--- config.mk ---
export PLATFORM = ihp-sg13g2
export DESIGN_NAME = par2ser_flex_flat
export DESIGN_NICKNAME = d
export VERILOG_FILES = /design/src/rtl/par2ser_pkg.sv /design/src/rtl/par2ser_flex_if.sv /design/src/rtl/par2ser_ctrl.sv /design/src/rtl/par2ser_flex.sv /design/src/flat_wrapper.sv
export SDC_FILE = /design/constraint.sdc
export NUM_CORES = 1
export LEC_CHECK = 0
export BUFFER_PORTS_ARGS = -buffer_cell sg13g2_buf_2
export CAP_MARGIN = 20
export CELL_PAD_IN_SITES_DETAIL_PLACEMENT = 0
export CELL_PAD_IN_SITES_GLOBAL_PLACEMENT = 2
export CORE_MARGIN = 30
export CORE_UTILIZATION = 35
export DETAILED_ROUTE_END_ITERATION = 16
export PLACE_DENSITY = 0.84
export SKIP_CTS_REPAIR_TIMING = 1
export SLEW_MARGIN = 0
export SYNTH_ARGS = -nofsm -noshare
export SYNTH_HDL_FRONTEND = slang
export SYNTH_HIERARCHICAL = 1
export SYNTH_SLANG_ARGS = --single-unit
--- constraint.sdc ---
create_clock -name clk -period 1.6 [get_ports clk]
set_input_delay 0.16 -clock clk [delete_from_list [all_inputs] [get_ports clk]]
set_output_delay 0.16 -clock clk [all_outputs]
set_load 0.005 [all_outputs]
--- src/rtl/par2ser_pkg.sv ---
// Shared types and helpers for the par2ser_flex parallel-to-serial converter.
package par2ser_pkg;

  typedef enum logic [0:0] {
    IDLE  = 1'b0,
    SHIFT = 1'b1
  } state_t;

  function automatic int num_slices(input int bw_in, input int ser_bw);
    return bw_in / ser_bw;
  endfunction

  // A word must split into a whole, non-zero number of slices.
  function automatic bit cfg_valid(input int bw_in, input int ser_bw);
    return (ser_bw > 0) && (bw_in >= ser_bw) && ((bw_in % ser_bw) == 0);
  endfunction

endpackage

--- src/rtl/par2ser_flex_if.sv ---
// Word-in / slice-out handshake bundle for par2ser_flex.
interface par2ser_flex_if #(
  parameter int NO_CH  = 10,
  parameter int BW_IN  = 12,
  parameter int SER_BW = 4
);
  logic                           vld_in;
  logic                           rdy_in;
  logic [NO_CH-1:0][BW_IN-1:0]    data_in;
  logic                           vld_out;
  logic                           rdy_out;
  logic [NO_CH-1:0][SER_BW-1:0]   data_out;
  logic                           last_out;

  modport master (
    output vld_in, data_in, rdy_out,
    input  rdy_in, vld_out, data_out, last_out
  );

  modport slave (
    input  vld_in, data_in, rdy_out,
    output rdy_in, vld_out, data_out, last_out
  );
endinterface

--- src/rtl/par2ser_ctrl.sv ---
// Lane-shared control for par2ser_flex: FSM, slice index, hold-full flag and
// the load/shift/bypass selects driving every channel's shift and hold registers.
module par2ser_ctrl
  import par2ser_pkg::*;
#(
  parameter int NO_SLICES = 3
) (
  input  logic clk,
  input  logic rst,
  input  logic vld_in,
  input  logic rdy_out,
  output logic rdy_in,
  output logic vld_out,
  output logic last_out,
  output logic load_in,
  output logic load_hold,
  output logic shift_en,
  output logic hold_we
);

  localparam int IDX_W = $clog2(NO_SLICES) + 1;
  localparam logic [IDX_W-1:0] LAST_IDX = IDX_W'(NO_SLICES - 1);

  state_t           state_r, state_s;
  logic [IDX_W-1:0] idx_r, idx_s;
  logic             hold_full_r, hold_full_s;
  logic             vld_r, last_r, rdy_r;
  logic             accept_s, xfer_s, last_xfer_s;

  assign accept_s    = vld_in && rdy_r;
  assign xfer_s      = vld_r && rdy_out;
  assign last_xfer_s = xfer_s && (idx_r == LAST_IDX);

  // Next-state, index and datapath select decode.
  always_comb begin
    state_s     = state_r;
    idx_s       = idx_r;
    hold_full_s = hold_full_r;
    load_in     = 1'b0;
    load_hold   = 1'b0;
    shift_en    = 1'b0;
    hold_we     = 1'b0;
    case (state_r)
      IDLE: begin
        if (accept_s) begin
          load_in = 1'b1;
          idx_s   = {IDX_W{1'b0}};
          state_s = SHIFT;
        end else begin
          state_s = IDLE;
        end
      end
      SHIFT: begin
        if (last_xfer_s) begin
          idx_s = {IDX_W{1'b0}};
          if (hold_full_r) begin
            load_hold   = 1'b1;
            hold_full_s = 1'b0;
          end else if (accept_s) begin
            load_in = 1'b1;
          end else begin
            state_s = IDLE;
          end
        end else if (xfer_s) begin
          shift_en = 1'b1;
          idx_s    = idx_r + IDX_W'(1);
        end else begin
          idx_s = idx_r;
        end
        // An accept that is not consumed by the bypass parks in the hold register.
        if (accept_s && !last_xfer_s) begin
          hold_we     = 1'b1;
          hold_full_s = 1'b1;
        end else begin
          hold_we = 1'b0;
        end
      end
      default: begin
        state_s     = IDLE;
        idx_s       = {IDX_W{1'b0}};
        hold_full_s = 1'b0;
      end
    endcase
  end

  // State, index and registered handshake outputs.
  always_ff @(posedge clk or negedge rst) begin
    if (!rst) begin
      state_r     <= IDLE;
      idx_r       <= {IDX_W{1'b0}};
      hold_full_r <= 1'b0;
      vld_r       <= 1'b0;
      last_r      <= 1'b0;
      rdy_r       <= 1'b1;
    end else begin
      state_r     <= state_s;
      idx_r       <= idx_s;
      hold_full_r <= hold_full_s;
      vld_r       <= (state_s == SHIFT);
      last_r      <= (state_s == SHIFT) && (idx_s == LAST_IDX);
      rdy_r       <= !hold_full_s;
    end
  end

  assign rdy_in   = rdy_r;
  assign vld_out  = vld_r;
  assign last_out = last_r;

endmodule

--- src/rtl/par2ser_flex.sv ---
// par2ser_flex: NO_CH x BW_IN parallel word in, BW_IN/SER_BW slices of SER_BW bits out.
// Define PAR2SER_MSB_FIRST_EN to emit the most-significant slice first.
module par2ser_flex
  import par2ser_pkg::*;
#(
  parameter int NO_CH  = 10,
  parameter int BW_IN  = 12,
  parameter int SER_BW = 4
) (
  input logic           clk,
  input logic           rst,
  par2ser_flex_if.slave bus
);

  localparam int NO_SLICES = num_slices(BW_IN, SER_BW);

  if (!cfg_valid(BW_IN, SER_BW)) begin : g_cfg_err
    $error("par2ser_flex: BW_IN must be a non-zero multiple of SER_BW");
  end

  logic rdy_s, vld_s, last_s;
  logic load_in_s, load_hold_s, shift_en_s, hold_we_s;

  par2ser_ctrl #(
    .NO_SLICES (NO_SLICES)
  ) u_ctrl (
    .clk       (clk),
    .rst       (rst),
    .vld_in    (bus.vld_in),
    .rdy_out   (bus.rdy_out),
    .rdy_in    (rdy_s),
    .vld_out   (vld_s),
    .last_out  (last_s),
    .load_in   (load_in_s),
    .load_hold (load_hold_s),
    .shift_en  (shift_en_s),
    .hold_we   (hold_we_s)
  );

  assign bus.rdy_in   = rdy_s;
  assign bus.vld_out  = vld_s;
  assign bus.last_out = last_s;

  for (genvar ch = 0; ch < NO_CH; ch++) begin : g_lane
    logic [BW_IN-1:0] sh_r;
    logic [BW_IN-1:0] hold_r;

    // Per-channel shift register: load from input, from hold, or shift one slice.
    always_ff @(posedge clk or negedge rst) begin
      if (!rst) begin
        sh_r <= {BW_IN{1'b0}};
      end else if (load_in_s) begin
        sh_r <= bus.data_in[ch];
      end else if (load_hold_s) begin
        sh_r <= hold_r;
      end else if (shift_en_s) begin
`ifdef PAR2SER_MSB_FIRST_EN
        sh_r <= sh_r << SER_BW;
`else
        sh_r <= sh_r >> SER_BW;
`endif
      end else begin
        sh_r <= sh_r;
      end
    end

    // Per-channel holding register for the word queued behind the one shifting.
    always_ff @(posedge clk or negedge rst) begin
      if (!rst) begin
        hold_r <= {BW_IN{1'b0}};
      end else if (hold_we_s) begin
        hold_r <= bus.data_in[ch];
      end else begin
        hold_r <= hold_r;
      end
    end

`ifdef PAR2SER_MSB_FIRST_EN
    assign bus.data_out[ch] = sh_r[BW_IN-1 -: SER_BW];
`else
    assign bus.data_out[ch] = sh_r[SER_BW-1:0];
`endif
  end

endmodule

--- src/flat_wrapper.sv ---
// flat-port wrapper written by rule: the top's interface ports become plain ports
module par2ser_flex_flat import par2ser_pkg::*;
#(
  parameter int NO_CH  = 10,
  parameter int BW_IN  = 12,
  parameter int SER_BW = 4
)
  (clk, rst, bus_vld_in, bus_data_in, bus_rdy_out, bus_rdy_in, bus_vld_out, bus_data_out, bus_last_out);
  par2ser_flex_if #(.NO_CH(NO_CH), .BW_IN(BW_IN), .SER_BW(SER_BW)) bus_i ();
  input logic clk;
  input logic rst;
  input wire logic [$bits(bus_i.vld_in)-1:0] bus_vld_in;
  input wire logic [$bits(bus_i.data_in)-1:0] bus_data_in;
  input wire logic [$bits(bus_i.rdy_out)-1:0] bus_rdy_out;
  output wire logic [$bits(bus_i.rdy_in)-1:0] bus_rdy_in;
  output wire logic [$bits(bus_i.vld_out)-1:0] bus_vld_out;
  output wire logic [$bits(bus_i.data_out)-1:0] bus_data_out;
  output wire logic [$bits(bus_i.last_out)-1:0] bus_last_out;
  assign bus_i.vld_in = bus_vld_in;
  assign bus_i.data_in = bus_data_in;
  assign bus_i.rdy_out = bus_rdy_out;
  assign bus_rdy_in = bus_i.rdy_in;
  assign bus_vld_out = bus_i.vld_out;
  assign bus_data_out = bus_i.data_out;
  assign bus_last_out = bus_i.last_out;
  par2ser_flex #(.NO_CH(NO_CH), .BW_IN(BW_IN), .SER_BW(SER_BW)) u_core (.clk(clk), .rst(rst), .bus(bus_i));
endmodule
==> results.toml, run 1 <==
[setup_path]
cp.arrival_ns = 1.67
cp-start-kind = "register"
cp_cell_sequence = "nand2b_2, or4_1, a21oi_1, buf_1, inv_2, buf_8, buf_1, a21oi_1"
cp.depth = 8
cp.buffers_inverters = 4
reg2reg_setup_slack_ns = 0.10
cp_slowest_cell = "dfrbpq_1"
startpoint = "u_core/u_ctrl/idx_r[2]$_DFF_PN0_"
cp.required_ns = 1.77
r2r-end = "u_core/g_lane[3].sh_r[3]$_DFFE_PN0P_"
cp-end-kind = "register"
r2r_start = "u_core/u_ctrl/idx_r[2]$_DFF_PN0_"
critical-path-top-delay-family = "buffers and inverters"
r2r_cells = 8
cp_max_fo = 8
worst_path_largest_cell_delay_ns = 0.21
worstSetupEndpoint = "u_core/g_lane[3].sh_r[3]$_DFFE_PN0P_"
path_class = "reg2reg"

[timing]
drv_fanout = 0
fin_ws_ns = 0.101
fin_tns_setup_ns = 0
finalSetupViolCount = 0
fin_crit_sh_pct = 93.7
maxSlewViolCount = 0
hold_viol_final = 0
max_freq_mhz = 667
final.min_clock_period_ns = 1.50
timing.slew.headroom_pct = 85.8
worst_slew_pin_slew_ns = 0.356
rsz0062_at_grt = "false"
skew_ns = 0.00983

[floorplan]
core_area_sq_um = 60500
die_y_um = 307
pin_count = 167
die_x_um = 307
num_rows = 65
taps = 0
die-area_sq_um = 94200
initial_utilization_pct = 35.3

[cells_and_area]
fin_nets = 1531
final_util_pct = 41.5
drive_gt1_share_pct = 20.4
n_antenna_cell = 0
area_growth_pct = 17.7
fillers = 3642

[yosys]
syn_inst = 1125
synth-warning-count = 5
syn_nets = 1249
synth_cell_type_count = 27
synth_seq_cells = 247
syn_area_sq_um = 21300
ys_top_cells_by_count = "247 x dfrbpq_1, 185 x o21ai_1, 128 x nand2b_1"
synth.top_cell.area_share_pct = 56.7
synthTopCellsByArea = "dfrbpq_1 57%, mux2_1 10%, o21ai_1 7.9%"
postSynthAreaPerCell_sq_um = 19.0
yosysTopAreaCell = "dfrbpq_1"
yosysSeqAreaShare_pct = 56.7
ys.flop_type = "dfrbpq_1"
yosysMostFrequentCell = "dfrbpq_1"

[grt]
grt_pass1_wl_um = 70400
grt_overflow_total = 0
grt_pass1_vias = 9573
antenna_found_initial = 0
grt_max_degree = 9
grt_usage_pct = 6.48

[pwr]
p_switching_mw = 5.30
total_power_mw = 24.1
vdd_drop_max_mv = 15.7
swShare_pct = 22.0
p_per_area_nw_per_um2 = 959
p_seq_share_pct = 54.7
clkPwrFrac_pct = 21.4
p_leak_nw = 2380
combPwrFrac_pct = 24.0
p_int_mw = 18.8

[detailed_routing]
drc = 0
wirelength_um = 47500
wl_metal2_um = 24700
route.metal4.wl_um = 546
dr.first_iter.drc_count = 385
final_antenna_net_count = 0
vias = 8824
metal3WireLength_um = 22200
viasPerCell = 6.27
dr.pass1.iters = 6
wl_per_cell_um = 33.8
routed.top_layer = "Metal4"

[clock_network]
path_clk_slew_ns = 0.03
clk_latency_ns = 0.30
cts_htree_levels = 3
clockBufferDepth = 3
cts_root_buffer = "buf_8"
cts.sinks = 247
cts_made_buffers = 40
cts_tree = "done"

[min_path]
hold_path_class = "in2reg"

[placed_design]
pre_cts_ws_ns = 0.0642
gp_congestion = 0.525
port_buffers = 166
dp_hpwl_um = 36300

[run]
drv_cap = 0

[run_status]
outcome = "finished clean"
-- flip-flops by register name, summed over array words and instances, names as in the netlist --
signal	cells
u_core/u_ctrl/idx_r	3
u_core/g_lane.hold_r	120
u_core/u_ctrl/rdy_in	1
u_core/g_lane.sh_r	120
u_core/u_ctrl/last_out	1
u_core/u_ctrl/hold_full_r	1
u_core/u_ctrl/vld_out	1
-- worst register-to-register path, stage by stage, from the launching register on --
cell and delay [ns]:
dfrbpq_1 0.21, nand2b_2 0.15, or4_1 0.19, a21oi_1 0.15
buf_1 0.16, inv_2 0.15, buf_8 0.14, buf_1 0.15
a21oi_1 0.09
-- placed cells by master, fill, tap and decap left out, drive strengths merged --
| master | n |
|---|---|
| buf | 408 |
| dfrbpq | 247 |
| o21ai | 185 |
| nand2b | 129 |
| mux2 | 122 |
| a22oi | 74 |
| a21oi | 65 |
| or2 | 64 |
| nor2b | 44 |
| nand2 | 42 |
| inv | 7 |
| nand3 | 4 |
| nand3b | 3 |
| and2 | 3 |
| nor2 | 3 |
| nor3 | 2 |
| dlygate4sd3 | 1 |
| or3 | 1 |
| nand4 | 1 |
| or4 | 1 |
| a21o | 1 |
-- cells by family after synthesis --
logic type             share of synthesized area, %
and+or+nand+nor                                12.4
buffers and inverters                          6.01
DFF                                            56.7
AOI/OAI and AO/OA                              14.5
muxes                                          10.4
-- stage by stage --
stage               hold slack [ns]  cells  cell area [sq um]
floorplan                     0.257   1125              21300
global placement              0.306   1364              23400
detailed placement            0.307   1364              23400
CTS                         0.00115   1406              25100
global route                0.00454   1407              25100
finish                       0.0394   1407              25100
-- layer usage --
| layer | vias up | GRT usage (%) |
|---|---|---|
| Metal4 | 0 | 0.0317 |
| Metal5 | - | 0 |
| Metal2 | 4118 | 15.3 |
| Metal1 | 4633 | - |
| Metal3 | 73 | 10.9 |
-- worst min path at each step --
stage          slack (ns)  cells past startpoint                              startpoint                                     end
2_1_floorplan        0.26                      0                                     rst  u_core/g_lane[0].hold_r[0]$_DFFE_PN0P_
3_3_place_gp         0.31                      1  u_core/g_lane[7].hold_r[1]$_DFFE_PN0P_  u_core/g_lane[7].hold_r[1]$_DFFE_PN0P_
3_5_place_dp         0.31                      1  u_core/g_lane[7].hold_r[1]$_DFFE_PN0P_  u_core/g_lane[7].hold_r[1]$_DFFE_PN0P_
4_1_cts             0.001                      3                         bus_data_in[71]   u_core/g_lane[5].sh_r[11]$_DFFE_PN0P_
5_1_grt             0.005                      3                         bus_data_in[80]    u_core/g_lane[6].sh_r[8]$_DFFE_PN0P_
6_report             0.04                      3                          bus_data_in[9]    u_core/g_lane[0].sh_r[9]$_DFFE_PN0P_
-- cell type report --
class | instances | area, sq um | area share, %
Timing Repair Buffer | 368 | 3330 | 13.3
Multi-Input combinational cell | 744 | 7960 | 31.7
Clock buffer | 41 | 1660 | 6.63
Sequential cell | 247 | 12100 | 48.2
Inverter | 6 | 36.3 | 0.145
Clock inverter | 1 | 5.44 | 0.0217
-- power groups by stage --
stage,clock network [mW],logic (mW),registers [mW]
after global routing,5.42,6.39,13.4
after floorplan,0,4.30,12.9
after CTS,5.20,5.86,13.2
after global placement,0,5.73,13.2
after detailed placement,0,5.82,13.2
final,5.14,5.77,13.2
Power figures use the tool's default switching activity.
==> run 2, diff against run 1 <==
--- a/config.mk
+++ b/config.mk
@@ -11,6 +11,7 @@
 export CELL_PAD_IN_SITES_GLOBAL_PLACEMENT = 2
 export CORE_MARGIN = 30
 export CORE_UTILIZATION = 35
+export CTS_BUF_LIST = sg13g2_buf_16
 export DETAILED_ROUTE_END_ITERATION = 16
 export PLACE_DENSITY = 0.84
 export SKIP_CTS_REPAIR_TIMING = 1
==> results.toml, run 2 (synthesis results as in run 1) <==
[placed_design]
pre_cts_ws_ns = 0.0642
dp_hpwl_um = 36300
port_buffers = 166
gp_congestion = 0.525
dpl.cell_count = 1364

[timing]
maxSlewViolCount = 0
final.min_clock_period_ns = 1.50
rsz0062_at_grt = "true"
hold_viol_final = 0
skew_ns = 0.00668
worst_slew_pin_slew_ns = 0.357
fin_ws_ns = 0.100
timing.slew.headroom_pct = 85.8
fin_crit_sh_pct = 93.7
max_freq_mhz = 667
finalSetupViolCount = 0
drv_fanout = 0

[detailed_routing]
drc = 0
viasPerCell = 6.29
dr.first_iter.drc_count = 372
wirelength_um = 47700
wl_per_cell_um = 33.9
final_antenna_net_count = 0
dr.pass1.iters = 6
vias = 8844

[cells_and_area]
top_regs = "u_core/g_lane.hold_r (120), u_core/g_lane.sh_r (120), u_core/u_ctrl/idx_r (3)"
final_cell_mix = "247 x dfrbpq_1, 218 x buf_2, 185 x o21ai_1"
final_common_cell = "dfrbpq_1"
drive_gt1_share_pct = 20.4
fillers = 3628
n_antenna_cell = 0
layoutNonFillerInstCount = 1406
final_util_pct = 41.8
area_growth_pct = 18.5
fin_nets = 1530

[setup_path]
cp.buffers_inverters = 4
r2r_cells = 9
worst_path_largest_cell_delay_ns = 0.21
r2r-end = "u_core/g_lane[4].sh_r[9]$_DFFE_PN0P_"
cp.required_ns = 1.73
cp_slowest_cell = "dfrbpq_1"
cp-end-kind = "register"
cp_cell_sequence = "nand2b_2, or4_1, a21oi_1, buf_1, buf_4, buf_2, buf_1, nand2_1, o21ai_1"
worstSetupEndpoint = "u_core/g_lane[4].sh_r[9]$_DFFE_PN0P_"
r2r_start = "u_core/u_ctrl/idx_r[2]$_DFF_PN0_"
cp-start-kind = "register"
crit_top_cell = "buf_1"
reg2reg_setup_slack_ns = 0.10
startpoint = "u_core/u_ctrl/idx_r[2]$_DFF_PN0_"
critical-path-top-delay-family = "buffers and inverters"
path_class = "reg2reg"
cp.depth = 9
cp.arrival_ns = 1.63
cp_max_fo = 8

[min_path]
hold_start = "bus_data_in[9]"
hold_path_class = "in2reg"

[grt]
grt_usage_pct = 6.51
antenna_found_initial = 0
grt_max_degree = 9
grt_pass1_vias = 9578
grt_pass1_wl_um = 70600
grt_overflow_total = 0

[pwr]
vdd_drop_max_mv = 19.3
p_leak_nw = 2380
p_per_area_nw_per_um2 = 972

[clock_network]
clk_latency_ns = 0.26
cts.sinks = 247
cts_tree = "done"
cts_made_buffers = 40
path_clk_slew_ns = 0.02
clockBufferDepth = 3
cts_htree_levels = 3
cts_root_buffer = "buf_16"

[floorplan]
num_rows = 65
taps = 0
pin_count = 167
initial_utilization_pct = 35.3
die_x_um = 307
die-area_sq_um = 94200
core_area_sq_um = 60500
die_y_um = 307

[run_status]
outcome = "finished clean"

[run]
drv_cap = 0
[run 2: cell types whose count changed in the layout (fill, tap and decap cells not counted)]
| cell | before | now |
|---|---|---|
| nand2_1 | 42 | 41 |
| buf_8 | 20 | 11 |
| buf_16 | 32 | 41 |
| dlygate4sd3_1 | 1 | 0 |
| buf_1 | 127 | 128 |
| buf_4 | 11 | 10 |
| nand2_2 | 0 | 1 |
[run 2: per-stage QoR]
| step | power, mW | instance area (sq um) | hold slack (ns) | setup TNS [ns] |
|---|---|---|---|---|
| after detailed placement | 19.0 | 23400 | 0.307 | 0 |
| final | 24.6 | 25300 | 0.0751 | 0 |
| after CTS | 24.7 | 25300 | 0.0287 | 0 |
| after global routing | 25.7 | 25300 | 0.0311 | -0.0138 |
| after global placement | 18.9 | 23400 | 0.306 | 0 |
| after floorplan | 17.2 | 21300 | 0.257 | 0 |
[run 2: worst min-delay path by stage]
stage / endpoint / slack, ns / depth (start not counted)
final: u_core/g_lane[0].sh_r[9]$_DFFE_PN0P_ / 0.08 / 3
after global routing: u_core/g_lane[8].sh_r[9]$_DFFE_PN0P_ / 0.03 / 3
after CTS: u_core/g_lane[5].sh_r[11]$_DFFE_PN0P_ / 0.03 / 3
after detailed placement: u_core/g_lane[7].hold_r[1]$_DFFE_PN0P_ / 0.31 / 1
after global placement: u_core/g_lane[7].hold_r[1]$_DFFE_PN0P_ / 0.31 / 1
after floorplan: u_core/g_lane[0].hold_r[0]$_DFFE_PN0P_ / 0.26 / 0
[run 2: cell type report]
class / count / area (sq um) / share of cell area, %
inverters: 6 / 36.3 / 0.144
clock buffers: 41 / 1860 / 7.36
repair buffers: 367 / 3310 / 13.1
flip-flops and latches: 247 / 12100 / 47.9
clock inverters: 1 / 5.44 / 0.0215
multi-input cells: 744 / 7960 / 31.5
[run 2: routing by layer]
metal / vias up / global-route usage, % / share of wire (%) / wire length [um]
Metal1: 4640 / - / - / -
Metal2: 4131 / 15.5 / 52 / 25000
Metal3: 73 / 11.0 / 47 / 22200
Metal4: 0 / 0.0317 / 1.0 / 500
Metal5: - / 0 / 0 / 0
[run 2: worst min-delay path, cell delays in order]
cell	delay, ns
buf_2	0.06
nand2_1	0.04
o21ai_1	0.04
[run 2: where the power goes]
part	internal (mW)	switching, mW
Clock	3.73	1.89
Sequential	12.3	0.892
Combinational	3.18	2.59
Total	19.2	5.37
